## src/rtl/prm_edge_query_seq_if.sv

```systemverilog
// Request/response stream bundle between the PRM planner
// front-end (master) and the edge query sequencer (slave).
interface prm_edge_query_seq_if #(
  parameter int CODE_W = 15,
  parameter int OBS_N  = 16,
  parameter int CNT_W  = 16
);
  localparam int IDX_W = $clog2(OBS_N);

  logic              req_valid;
  logic              req_ready;
  logic [CODE_W-1:0] req_base;
  logic [CNT_W-1:0]  req_count;

  logic              rsp_valid;
  logic              rsp_ready;
  logic [CODE_W-1:0] rsp_code;
  logic              rsp_blocked;
  logic [IDX_W-1:0]  rsp_obs_idx;
  logic              rsp_last;

  modport master (
    output req_valid, req_base, req_count, rsp_ready,
    input  req_ready, rsp_valid, rsp_code,
    input  rsp_blocked, rsp_obs_idx, rsp_last
  );

  modport slave (
    input  req_valid, req_base, req_count, rsp_ready,
    output req_ready, rsp_valid, rsp_code,
    output rsp_blocked, rsp_obs_idx, rsp_last
  );
endinterface

```

## src/rtl/prm_edge_query_seq.sv

```systemverilog
// Sweeps edge codes through the obstacle checker bank, one result per code.
// Optional PRM_EDGE_HIT_CNT_EN adds a saturating blocked-result counter.
module prm_edge_query_seq #(
  parameter int CODE_W  = 15,
  parameter int OBS_N   = 16,
  parameter int CHK_LAT = 2,
  parameter int CNT_W   = 16
) (
  input  logic                clk,
  input  logic                rst_n,
  input  logic                abort,
  prm_edge_query_seq_if.slave bus,
  output logic [CODE_W-1:0]   chk_code,
  input  logic [OBS_N-1:0]    chk_mask,
  output logic                busy,
  output logic                done
`ifdef PRM_EDGE_HIT_CNT_EN
  ,
  output logic [CNT_W-1:0]    hit_cnt
`endif
);
  localparam int IDX_W = $clog2(OBS_N);

  typedef enum logic [1:0] {
    IDLE,
    WAIT,
    EMIT
  } state_t;

  state_t            state, state_n;
  logic [CNT_W-1:0]  remaining;
  logic [2:0]        wcnt;
  logic [CODE_W-1:0] code_q;
  logic              blk_q;
  logic [IDX_W-1:0]  idx_q;
  logic [IDX_W-1:0]  idx;

  logic acc, load, cap, dec_w, hs, adv, done_n;
  logic is_last;

  assign is_last = (remaining == CNT_W'(1));

  assign bus.req_ready   = rst_n && (state == IDLE);
  assign bus.rsp_valid   = (state == EMIT);
  assign bus.rsp_last    = (state == EMIT) && is_last;
  assign bus.rsp_code    = code_q;
  assign bus.rsp_blocked = blk_q;
  assign bus.rsp_obs_idx = idx_q;

  always_comb begin
    idx = '0;
    for (int i = OBS_N - 1; i >= 0; i--) begin
      if (chk_mask[i]) idx = IDX_W'(i);
    end
  end

  always_comb begin
    state_n = state;
    acc     = 1'b0;
    load    = 1'b0;
    cap     = 1'b0;
    dec_w   = 1'b0;
    hs      = 1'b0;
    adv     = 1'b0;
    done_n  = 1'b0;
    unique case (state)
      IDLE: begin
        if (bus.req_valid) begin
          acc = 1'b1;
          if (bus.req_count != '0) begin
            load    = 1'b1;
            state_n = WAIT;
          end else begin
            done_n = 1'b1;
          end
        end
      end
      WAIT: begin
        if (abort) begin
          state_n = IDLE;
        end else if (wcnt == '0) begin
          cap     = 1'b1;
          state_n = EMIT;
        end else begin
          dec_w = 1'b1;
        end
      end
      EMIT: begin
        // abort wins over a same-cycle handshake
        if (abort) begin
          state_n = IDLE;
        end else if (bus.rsp_ready) begin
          hs = 1'b1;
          if (is_last) begin
            done_n  = 1'b1;
            state_n = IDLE;
          end else begin
            adv     = 1'b1;
            state_n = WAIT;
          end
        end
      end
      default: state_n = IDLE;
    endcase
  end

  always_ff @(posedge clk or negedge rst_n) begin
    if (!rst_n) begin
      state     <= IDLE;
      chk_code  <= '0;
      remaining <= '0;
      wcnt      <= '0;
      code_q    <= '0;
      blk_q     <= 1'b0;
      idx_q     <= '0;
      busy      <= 1'b0;
      done      <= 1'b0;
    end else begin
      state <= state_n;
      busy  <= (state_n != IDLE);
      done  <= done_n;
      if (load) begin
        remaining <= bus.req_count;
        chk_code  <= bus.req_base;
        wcnt      <= 3'(CHK_LAT);
      end
      if (dec_w) wcnt <= wcnt - 3'd1;
      if (cap) begin
        code_q <= chk_code;
        blk_q  <= |chk_mask;
        idx_q  <= idx;
      end
      if (hs) remaining <= remaining - CNT_W'(1);
      if (adv) begin
        chk_code <= chk_code + CODE_W'(1);
        wcnt     <= 3'(CHK_LAT);
      end
    end
  end

`ifdef PRM_EDGE_HIT_CNT_EN
  always_ff @(posedge clk or negedge rst_n) begin
    if (!rst_n) begin
      hit_cnt <= '0;
    end else if (acc) begin
      hit_cnt <= '0;
    end else if (hs && blk_q && (hit_cnt != '1)) begin
      hit_cnt <= hit_cnt + CNT_W'(1);
    end
  end
`endif

endmodule

```

## src/flat_wrapper.sv

```systemverilog
// flat-port wrapper written by rule: the top's interface ports become plain ports
module prm_edge_query_seq_flat 
#(
  parameter int CODE_W  = 15,
  parameter int OBS_N   = 16,
  parameter int CHK_LAT = 2,
  parameter int CNT_W   = 16
)
  (clk, rst_n, abort, chk_code, chk_mask, busy, done, bus_req_valid, bus_req_base, bus_req_count, bus_rsp_ready, bus_req_ready, bus_rsp_valid, bus_rsp_code, bus_rsp_blocked, bus_rsp_obs_idx, bus_rsp_last);
  prm_edge_query_seq_if #(.CODE_W(CODE_W), .OBS_N(OBS_N), .CNT_W(CNT_W)) bus_i ();
  input  logic clk;
  input  logic rst_n;
  input  logic abort;
  output logic [CODE_W-1:0] chk_code;
  input  logic [OBS_N-1:0] chk_mask;
  output logic busy;
  output logic done;
  input wire logic [$bits(bus_i.req_valid)-1:0] bus_req_valid;
  input wire logic [$bits(bus_i.req_base)-1:0] bus_req_base;
  input wire logic [$bits(bus_i.req_count)-1:0] bus_req_count;
  input wire logic [$bits(bus_i.rsp_ready)-1:0] bus_rsp_ready;
  output wire logic [$bits(bus_i.req_ready)-1:0] bus_req_ready;
  output wire logic [$bits(bus_i.rsp_valid)-1:0] bus_rsp_valid;
  output wire logic [$bits(bus_i.rsp_code)-1:0] bus_rsp_code;
  output wire logic [$bits(bus_i.rsp_blocked)-1:0] bus_rsp_blocked;
  output wire logic [$bits(bus_i.rsp_obs_idx)-1:0] bus_rsp_obs_idx;
  output wire logic [$bits(bus_i.rsp_last)-1:0] bus_rsp_last;
  assign bus_i.req_valid = bus_req_valid;
  assign bus_i.req_base = bus_req_base;
  assign bus_i.req_count = bus_req_count;
  assign bus_i.rsp_ready = bus_rsp_ready;
  assign bus_req_ready = bus_i.req_ready;
  assign bus_rsp_valid = bus_i.rsp_valid;
  assign bus_rsp_code = bus_i.rsp_code;
  assign bus_rsp_blocked = bus_i.rsp_blocked;
  assign bus_rsp_obs_idx = bus_i.rsp_obs_idx;
  assign bus_rsp_last = bus_i.rsp_last;
  prm_edge_query_seq #(.CODE_W(CODE_W), .OBS_N(OBS_N), .CHK_LAT(CHK_LAT), .CNT_W(CNT_W)) u_core (.clk(clk), .rst_n(rst_n), .abort(abort), .bus(bus_i), .chk_code(chk_code), .chk_mask(chk_mask), .busy(busy), .done(done));
endmodule
```

## config.mk

```make
export PLATFORM = ihp-sg13g2
export DESIGN_NAME = prm_edge_query_seq_flat
export DESIGN_NICKNAME = d
export VERILOG_FILES = /design/src/rtl/prm_edge_query_seq_if.sv /design/src/rtl/prm_edge_query_seq.sv /design/src/flat_wrapper.sv
export SDC_FILE = /design/constraint.sdc
export NUM_CORES = 1
export LEC_CHECK = 0
export ABC_AREA = 1
export BUFFER_PORTS_ARGS = -buffer_cell sg13g2_buf_2
export CAP_MARGIN = 5
export CORE_MARGIN = 20
export CORE_UTILIZATION = 45
export DETAILED_ROUTE_END_ITERATION = 10
export HOLD_SLACK_MARGIN = 0.06
export PLACE_DENSITY_LB_ADDON = 0.3
export SYNTH_ARGS = -nofsm -noshare
export SYNTH_HDL_FRONTEND = slang
export SYNTH_SLANG_ARGS = --single-unit
```

## constraint.sdc

```tcl
create_clock -name clk -period 2.15 [get_ports clk]
set_clock_uncertainty 0.1 [all_clocks]
set_input_delay 0.215 -clock clk [delete_from_list [all_inputs] [get_ports clk]]
set_output_delay 0.215 -clock clk [all_outputs]
set_load 0.03 [all_outputs]
```

# [Word-level counts from Yosys, hierarchy flattened]
# Index checks and enable logic that the tools add are counted.
# W data, S select, Z words.
[classes] shifts=0 reduce_logical=10 multipliers=0 addsub=3 magnitude_cmp=0 mux=53 n_eq_ne=3 n_bitwise=0 div_mod_pow=0
[ops] op="$mux W4" n=16
[ops] op="$mux W16" n=2
[ops] op="$mux W15" n=2
[ops] op="$mux W1" n=22
[ops] op="$eq A16 B1 Y1 const B" n=1
[ops] op="$reduce_bool A16 Y1" n=1
[ops] op="$reduce_or A16 Y1" n=1
[ops] op="$sub A16 B1 Y16 const B" n=1
[ops] op="$add A15 B1 Y15 const B" n=1
[ops] op="$mux W2" n=6
[ops] op="$mux W3" n=3
[ops] op="$pmux W2 S3" n=1
[ops] op="$reduce_bool A2 Y1" n=3
[ops] op="$logic_not A3 Y1" n=1
[ops] op="$reduce_bool A3 Y1" n=1
[ops] op="$sub A3 B1 Y3 const B" n=1
[ops] op="$eq A2 B1 Y1 const B" n=1
[ops] op="$eq A2 B2 Y1 const B" n=1
[ops] op="$logic_and A1 B1 Y1" n=2
[ops] op="$logic_not A2 Y1" n=1
[ops] op="$pmux W1 S2" n=1
[word_totals] inputBits=52 latchBits=0 mem_bits_ro=0 memories=0 elab_cells=78 out_inout_bits=40 ramBits=0 reg_bits=58

# [Longest topological paths before layout]
# Gate-level depths: netlist of the first run.
[depth] depth_word=16 depth_mapped=17 depth_no_buf=17

# [Least setup slack after synthesis of the first run]
# OpenSTA, ideal clock, no wires.
[synth_timing] kind="reg-to-reg" from="register u_core.chk_code[0]" to="register u_core.chk_code[14]" path_slack_ns=0.647 required_time_ns=1.929 path_buffers=0 stages_incl_launch_ff=13 period_less_slack_ns=1.503 arrival_ns=1.282 setup_time_ns=0.121 cell_sequence="dfrbpq_1 nand2_2 nor2_2 nand3_1 nor2_2 nand2_2 nor2_2 nand3_1 nor2_2 nand3_1 xnor2_1 nand2_1 nand2_1"
[synth_via] elab_chain_cells=2
[synth_rtl] item="from (decl)" line_no="prm_edge_query_seq.sv:13" source="output logic [CODE_W-1:0] chk_code,"
[synth_rtl] item="from (signal assigned)" line_no="prm_edge_query_seq.sv:124" source="chk_code <= bus.req_base;"
[synth_rtl] item="from (signal assigned)" line_no="prm_edge_query_seq.sv:135" source="chk_code <= chk_code + CODE_W'(1);"
[synth_rtl] item="$add A15 B1 Y15" line_no="prm_edge_query_seq.sv:135"
[synth_rtl] item="$mux W15" line_no="prm_edge_query_seq.sv:134" source="if (adv) begin"
# Every way passes these cells.
# A chain may end at the register's enable or synchronous reset.

# [Final worst setup path of the first run]
[layout_timing] from="input port bus_req_count[3]" to="register u_core.chk_code[12]"
[layout_via] elab_chain_cells=5
[layout_rtl] item="from (decl)" line_no="flat_wrapper.sv:20" source="input wire logic [$bits(bus_i.req_count)-1:0] bus_req_count;"
[layout_rtl] item="$reduce_bool A16 Y1" line_no="prm_edge_query_seq.sv:70" source="if (bus.req_count != '0) begin"
[layout_rtl] item="$mux W1" line_no="prm_edge_query_seq.sv:70"
[layout_rtl] item="$mux W1" line_no="prm_edge_query_seq.sv:68" source="if (bus.req_valid) begin"
[layout_rtl] item="$mux W1" line_no="prm_edge_query_seq.sv:66" source="unique case (state)"
[layout_rtl] item="$reduce_bool A2 Y1 (no line)"
# Every way passes these cells.

==> results of run 1 <==
-- layer usage --
layer | up-vias | global-route usage
Metal4 | 0 | 0
Metal1 | 1649 | -
Metal3 | 71 | 0.126
Metal5 | - | 0
Metal2 | 1392 | 0.198
-- flip-flops by register name (all words and copies together) (netlist names) --
register	flops
u_core.bus.rsp_obs_idx	4
u_core.state	2
u_core.done	1
u_core.bus.rsp_code	15
u_core.chk_code	15
u_core.remaining	16
u_core.bus.rsp_blocked	1
u_core.busy	1
u_core.wcnt	3
-- power breakdown --
group | internal, mW | switching, mW | total [mW]
logic | 0.522 | 0.882 | 1.40
clock network | 0.568 | 0.319 | 0.887
registers | 2.13 | 0.243 | 2.37
total | 3.22 | 1.44 | 4.67
-- tightest hold or removal path, delay by kind of cell --
| family | cells | cell delay [ns] |
|---|---|---|
| buffers and inverters | 1 | 0.06 |
| and+or+nand+nor | 3 | 0.20 |
-- placed cells by master (no fill, tap or decap) --
master	netlist	final
nor2_2	9	9
o21ai_1	43	43
and2_1	3	3
nand2b_2	1	1
nor3_2	1	1
inv_1	54	60
nand2b_1	4	4
nand2_1	80	80
nand4_1	5	5
buf_8	1	16
dfrbpq_1	58	58
nand3b_1	1	1
a21o_1	2	2
and3_1	2	2
buf_1	7	23
buf_2	1	93
nor2b_1	4	4
nor4_1	7	7
a21oi_1	7	7
nor4_2	1	1
inv_2	3	3
nand3_1	32	32
nor2_1	17	17
nand2_2	9	9
dlygate4sd3_1	0	40
mux2_1	2	2
a22oi_1	20	20
nor3_1	3	3
xnor2_1	6	6
buf_4	2	1
-- kinds of logic (layout without fill, tap and decap cells) --
| family | Yosys count | after routing | synth area share |
|---|---|---|---|
| AO/OA/AOI/OAI | 72 | 72 | 0.124 |
| XOR/XNOR | 6 | 6 | 0.0155 |
| buffers and inverters | 68 | 236 | 0.0761 |
| flip-flops | 58 | 58 | 0.505 |
| multiplexers | 2 | 2 | 0.00645 |
| AND/OR/NAND/NOR | 179 | 179 | 0.273 |
-- area by class of cell --
| type | instances | area (µm²) |
|---|---|---|
| clock inverter | 6 | 32.7 |
| multi-input combinational | 259 | 2360 |
| clock buffer | 17 | 392 |
| timing repair buffer | 156 | 1660 |
| sequential | 58 | 2840 |
| fill | 634 | 4180 |
| inverter | 57 | 316 |
-- worst paths after layout --
path / to / depth (start not counted) / slack (ns)
max in group asynchronous: u_core.chk_code[9] / 5 / 0.97
worst max register to register: u_core.chk_code[12] / 10 / 0.37
worst max-delay path: u_core.chk_code[12] / 11 / 0.28
worst min register to register: u_core.wcnt[2] / 1 / 0.18
min in group asynchronous: u_core.wcnt[2] / 2 / 0.39
worst min-delay path: u_core.remaining[14] / 4 / 0.07
-- timing repair --
item | CTS | global route
hold buffers | 40 | 0
setup buffers | 0 | 0
endpoints found under the hold margin | 41 | 0
==> results.md, run 1 <==
- Yosys warnings: 1
- Synth Instances: 385
- Final setup vio count: 0
- Least-Margin Pin Slew: 0.366 ns
- Wire length on Metal4: 406 µm
- Max-Cap Viols: 0
- Slew headroom: 0.854
- Metal2 WL: 6720 µm
- Dominant cells by area after synthesis: dfrbpq_1 50%, nand2_1 10%, o21ai_1 6.9%, inv_1 5.2%, nand3_1 5.2%
- CP max FO: 8
- Main synth FF type: dfrbpq_1
- Crit path top cell by count: buf_1
- Crit path DAT: 1.98 ns
- CTS Sinks: 58
- DR WL Metal3: 6070 µm
- Max Root-Sink Buffers: 2
- RSZ-0062 raised after global routing: false
- Diode count: 0
- Worst min-delay path class: in -> reg
- Routed Antenna Nets: 0
- Max-fanout violation count: 1
- Largest stage delay, worst path: 0.36 ns
- VDD IR max: 6.98 mV
- Post-synthesis cell type count: 29
- Share of layout cells above drive strength 1: 0.242
- Finished Layout Cells: 553
- Worst skew pair latency: 0.33 ns
- CP Launch Point: bus_req_count[3]
- IO buf count: 91
- WP buf/inv: 6
- Post-CTS Resized: 0
- Count leader, synth: nand2_1
- Synth cell count leaders: 80 x nand2_1, 58 x dfrbpq_1, 54 x inv_1
- CTS H-tree lvls: 4
- Via count: 3112
- R2R Path Start: u_core.remaining[8]
- Sequential fraction of the synthesis area: 0.505
- Post-synth top area cell: dfrbpq_1
- Worst Setup Path Type: in -> reg
- Crit path max-delay family: buffers and inverters
- Total iterations of the first detailed-routing run: 4
- Req. time, crit path: 2.26 ns
- Vias per cell: 5.63
- LEAKAGE: 309 nW
- Placed instance count: 490
- FMAX: 0.535 GHz
- Register bit total from synthesis: 58
- DP Wirelength: 10200 µm
- Design area: 7600 µm²
- First-pass GRT wire length: 20600 µm
- Vias in the first global route: 3238
- Initial antenna violation count: 0
- CTS tree: built
- Total grt overflow: 0
- Final net count: 601
- TNS Setup: 0 ns
- Finished Core Util: 0.645
- PwrDens: 614 nW/µm²
- Worst hold start: bus_req_count[14]
- Total wire length: 13200 µm
- CP Capture Type: register
- Global placer's final weighted congestion: 0.555
- Post-synth top area share: 0.505
- Crit-path cells: dlygate4sd3_1 -> buf_2 -> nor4_1 -> nand4_1 -> nand2_1 -> inv_2 -> buf_1 -> buf_1 -> buf_1 -> a22oi_1 -> nand2_1
- Worst-path clk slew: 0.03 ns
- Final period utilization: 0.869
- Syn Area/Cell: 14.6 µm²
- Slowest-stage cell, CP: dlygate4sd3_1
- Violated checks: max-fanout violations
- Die area: 23100 µm²
- Post-Syn Area: 5630 µm²
- Final min period: 1.87 ns
- Core ar.: 11800 µm²
- Starting density of the core: 0.478
- # DRC: 0
- Setup slack at placement: 0.328 ns
- Total track usage: 0.0789
- Num CTS Buffers: 17
- Initial DRC Count: 192
- Die W: 152 µm
- Syn_nets: 437
- Hold WS: 0.0711 ns
- Status: complete, but fails checks
- DP Area: 6530 µm²
- Tap cells: 0
- Wire per inst: 23.9 µm
- Highest Signal Layer: Metal4
- Final Hold Vio Count: 0
- Num ports: 92
- P&R area growth vs syn: 35.1%
- Core Rows: 28
- Root Buffer: buf_4
- Fin. max-slew vios: 0
- Largest net degree at the start of global routing: 17
- Worst Setup Slack, final: 0.282 ns
- Total power: 4.67 mW
- Die Ht: 152 µm
- Critical Path Start Type: primary input
(Power assumes the default switching activity.)
==> run 2, diff against run 1 <==
clock period = 1.9 ns   (was 2.15 ns; I/O delays follow)
==> run 2 against run 1 <==
Against the previous run: the run still ends with max-fanout violations unresolved; die area unchanged; clock-buffer cell count did not move; clock power grew 12%; first-iteration DRC count shrank 7.3%; core utilization is 0.57 points higher; hold slack better by 0.018 ns; power is 14% higher; critical path type unchanged; critical endpoint is now u_core.bus.rsp_obs_idx[0]; largest power group unchanged.
==> results.md, run 2 (synthesis gave the netlist of run 1 again) <==
- Status: complete, but fails checks
- Violated checks: max-fanout violations
- Core Rows: 28
- Slew headroom: 0.890
- Most frequent cells in the layout: 92 x buf_2, 80 x nand2_1, 60 x inv_1
- Worst min-delay path class: in -> reg
- Share of layout cells above drive strength 1: 0.238
- Total wire length: 13600 µm
- Die W: 152 µm
- CP Capture Type: register
- RSZ-0062 raised after global routing: false
- Most common cell after layout, fill and taps aside: buf_2
- Starting density of the core: 0.478
- DP Wirelength: 10200 µm
- Global placer's final weighted congestion: 0.566
- CTS H-tree lvls: 4
- Final min period: 1.74 ns
- Vias per cell: 5.63
- Req. time, crit path: 2.01 ns
- Total grt overflow: 0
- Initial DRC Count: 178
- IO buf count: 91
- Fin. max-slew vios: 0
- Finished Layout Cells: 560
- Worst-path clk slew: 0.03 ns
- Num ports: 92
- Critical Path Start Type: primary input
- CP max FO: 7
- Largest net degree at the start of global routing: 17
- Num CTS Buffers: 17
- TNS Setup: 0 ns
- Max Root-Sink Buffers: 2
- FMAX: 0.575 GHz
- PwrDens: 691 nW/µm²
- Worst Setup Path Type: in -> reg
- First-pass GRT wire length: 21100 µm
- Tap cells: 0
- Final setup vio count: 0
- Placed instance count: 492
- # DRC: 0
- Diode count: 0
- CTS tree: built
- Total track usage: 0.0808
- Routed Antenna Nets: 0
- Core ar.: 11800 µm²
- Vias in the first global route: 3254
- Wire per inst: 24.3 µm
- Total iterations of the first detailed-routing run: 4
- Final Hold Vio Count: 0
- Max-Cap Viols: 0
- Max-fanout violation count: 1
- Crit path DAT: 1.85 ns
- Max reg flops: 16
- CTS Sinks: 58
- LEAKAGE: 310 nW
- P&R area growth vs syn: 36.3%
- Final period utilization: 0.915
- Die area: 23100 µm²
- Reg with most FFs: u_core.remaining
- Least-Margin Pin Slew: 0.276 ns
- Worst skew pair latency: 0.33 ns
- VDD IR max: 12.5 mV
- Root Buffer: buf_4
- Via count: 3153
- Total power: 5.30 mW
- Die Ht: 152 µm
- Final net count: 608
- Initial antenna violation count: 0
run 2: cell types whose count changed in the layout (fill, tap and decap cells not counted), sizes merged:
cell | previous run | this run
dlygate4sd3 | 40 | 42
buf | 133 | 138
run 2: layout make-up:
class	instances	area [µm²]
repair buffers	163	1730
multi-input cells	259	2360
clock inverters	6	32.7
clock buffers	17	392
flip-flops and latches	58	2840
inverters	57	316
fillers	606	4120
run 2: report_power, final:
group	switching (mW)	internal [mW]
combinational	1.01	0.596
clock	0.353	0.642
sequential	0.280	2.41
total	1.65	3.65
run 2: path summary, 6_finish.rpt:
| check | startpoint | slack, ns | to | depth (start not counted) |
|---|---|---|---|---|
| worst max-delay path | abort | 0.16 | u_core.bus.rsp_obs_idx[0] | 9 |
| worst min-delay path | chk_mask[6] | 0.09 | u_core.bus.rsp_obs_idx[2] | 5 |
| worst max register to register | u_core.remaining[0] | 0.22 | u_core.remaining[15] | 12 |
| worst min register to register | u_core.wcnt[2] | 0.18 | u_core.wcnt[2] | 1 |
| max in group asynchronous | rst_n | 1.19 | u_core.remaining[3] | 3 |
| min in group asynchronous | rst_n | 0.17 | u_core.chk_code[14] | 2 |
run 2: worst max-delay path: stages:
cell and delay [ns]:
dlygate4sd3_1 0.36, buf_2 0.09, nor3_1 0.21, nand2_1 0.25, buf_1 0.18, nor2_1 0.08, nand2_1 0.06, dlygate4sd3_1 0.38
nand2_1 0.03
run 2: per-stage QoR:
stage               worst slack [ns]  hold slack (ns)  area, µm²   util
floorplan                      0.397            0.160       5630      -
global placement               0.216            0.176       6540  0.555
detailed placement             0.158            0.175       6540  0.555
CTS                            0.144           0.0768       7650  0.649
global route                 0.00932           0.0948       7670  0.651
finish                         0.162           0.0895       7670  0.651
run 2: per-layer routing:
layer	wire (µm)	share of wire	GRT usage	up-vias
Metal1	-	-	-	1661
Metal2	7100	0.52	0.201	1434
Metal3	6140	0.45	0.129	58
Metal4	341	0.025	0.00256	0
Metal5	0	0	0	-
run 2: repair_timing:
action / in CTS / in global routing
setup buffers: 0 / 3
hold buffers: 42 / 0
hold endpoints to repair: 39 / 0
gates resized for setup: 0 / 0
endpoints found under the setup margin: 0 / 9
==> run 3, diff against run 2 <==
CORE_UTILIZATION = 54   (was 45)
==> run 3 against run 2 <==
Against the previous run: the run still ends with max-fanout violations unresolved; sequential share of layout area is 0.24 points lower; setup slack worse by 0.082 ns; routed wire length decreased by 0.54%; clock power is essentially flat; global-route usage is 1.2 points higher; core utilization increased by 12 points; flip-flop and latch count stayed put; first-iteration DRC count increased by 65%; sequential power is essentially flat; power rose by 0.26%; cell count up 0.89%.
==> results.md, run 3 (synthesis gave the netlist of run 1 again) <==
- Status: complete, but fails checks
- Violated checks: max-fanout violations
- Core Rows: 26
- Total wire length: 13500 µm
- Crit-path cells: dlygate4sd3_1 -> buf_2 -> nor3_1 -> nand2_2 -> buf_1 -> buf_1 -> nor2_1 -> nand2_1 -> dlygate4sd3_1 -> nand2_1
- Placed instance count: 499
- DR WL Metal3: 5900 µm
- FMAX: 0.549 GHz
- PwrDens: 688 nW/µm²
- Max reg flops: 16
- WP buf/inv: 5
- # DRC: 0
- CTS Sinks: 58
- Crit path DAT: 1.93 ns
- CP Launch Point: abort
- P&R area growth vs syn: 37.2%
- Diode count: 0
- Routed Antenna Nets: 0
- CP max FO: 6
- Worst skew pair latency: 0.32 ns
- Worst-path clk slew: 0.03 ns
- Starting density of the core: 0.563
- Hold WS: 0.0951 ns
- Global placer's final weighted congestion: 0.518
- LEAKAGE: 205 nW
- Max-fanout violation count: 1
- Worst hold start: chk_mask[6]
- Slew headroom: 0.896
- VDD IR max: 7.60 mV
- Core ar.: 10000 µm²
- Total track usage: 0.0932
- Metal2 WL: 6930 µm
- Total grt overflow: 0
- Tap cells: 0
- Initial DRC Count: 294
- CTS tree: built
- Final period utilization: 0.958
- Largest stage delay, worst path: 0.38 ns
- Total iterations of the first detailed-routing run: 4
- TNS Setup: 0 ns
- Final net count: 613
- Fillers: 426
- Wire per inst: 23.9 µm
- Most frequent cells in the layout: 92 x buf_2, 79 x nand2_1, 60 x inv_1
- DP Wirelength: 9920 µm
- Crit path max-delay family: buffers and inverters
- Wire length on Metal4: 680 µm
- Req. time, crit path: 2.01 ns
- Final min period: 1.82 ns
- Vias in the first global route: 3324
- Max-Cap Viols: 0
- Slowest-stage cell, CP: dlygate4sd3_1
- CTS H-tree lvls: 4
- Fin. max-slew vios: 0
- Root Buffer: buf_4
- Setup bufs post-CTS: 0
- Share of layout cells above drive strength 1: 0.237
- Worst min-delay path class: in -> reg
- Die W: 142 µm
- Max Root-Sink Buffers: 2
- Reg with most FFs: u_core.remaining
- Critical Path Start Type: primary input
- Most common cell after layout, fill and taps aside: buf_2
- Finished Core Util: 0.772
- Die area: 20200 µm²
- Largest net degree at the start of global routing: 17
- Vias per cell: 5.81
- First-pass GRT wire length: 20900 µm
- Final setup vio count: 0
- Finished Layout Cells: 565
- Num ports: 92
- Final Hold Vio Count: 0
- IO buf count: 91
- Worst Setup Path Type: in -> reg
- Highest Signal Layer: Metal4
- RSZ-0062 raised after global routing: false
- R2R Path Start: u_core.state[0]
- Least-Margin Pin Slew: 0.261 ns
- Initial antenna violation count: 0
- Via count: 3282
- Die Ht: 142 µm
- CP Capture Type: register
- Num CTS Buffers: 17
[run 3: final timing paths]
kind	depth (start not counted)	endpoint	slack, ns
worst max-delay path	10	u_core.bus.rsp_obs_idx[0]	0.08
worst min-delay path	5	u_core.bus.rsp_obs_idx[2]	0.1
worst max register to register	9	u_core.bus.rsp_obs_idx[0]	0.18
worst min register to register	1	u_core.wcnt[2]	0.19
max in group asynchronous	4	u_core.bus.rsp_code[6]	0.83
min in group asynchronous	2	u_core.state[1]	0.36
[run 3: tightest hold or removal path, stage by stage]
cell and delay (ns):
buf_2 0.06, nor4_1 0.05, o21ai_1 0.04, nand3_1 0.07, o21ai_1 0.05
[run 3: stage by stage]
stage	setup slack, ns	cell area [µm²]	total power, mW
after CTS	0.0846	7720	5.31
after global routing	0.00808	7720	5.57
after detailed placement	0.311	6590	4.25
after global placement	0.346	6590	4.19
after floorplan	0.397	5630	3.64
final	0.0800	7720	5.31
[run 3: cell type report]
class | instances | area (µm²) | area share
Clock buffer | 17 | 392 | 0.0508
Clock inverter | 6 | 32.7 | 0.00423
Inverter | 57 | 316 | 0.0409
Multi-Input combinational cell | 259 | 2360 | 0.306
Sequential cell | 58 | 2840 | 0.368
Timing Repair Buffer | 168 | 1780 | 0.230
[run 3: report_power, final]
| group | switching (mW) | internal, mW |
|---|---|---|
| Sequential | 0.277 | 2.41 |
| Clock | 0.352 | 0.642 |
| Combinational | 1.02 | 0.604 |
| Total | 1.65 | 3.66 |
[run 3: repair_timing]
item                       in CTS  in global routing
hold buffers                   43                  0
hold endpoints to repair       42                  0
setup endpoints to repair       0                  1
gates resized for setup         0                  1
[run 3: layer usage]
layer / vias up / global-route usage
Metal1: 1674 / -
Metal2: 1475 / 0.240
Metal3: 133 / 0.140
Metal4: 0 / 0.00658
Metal5: - / 0
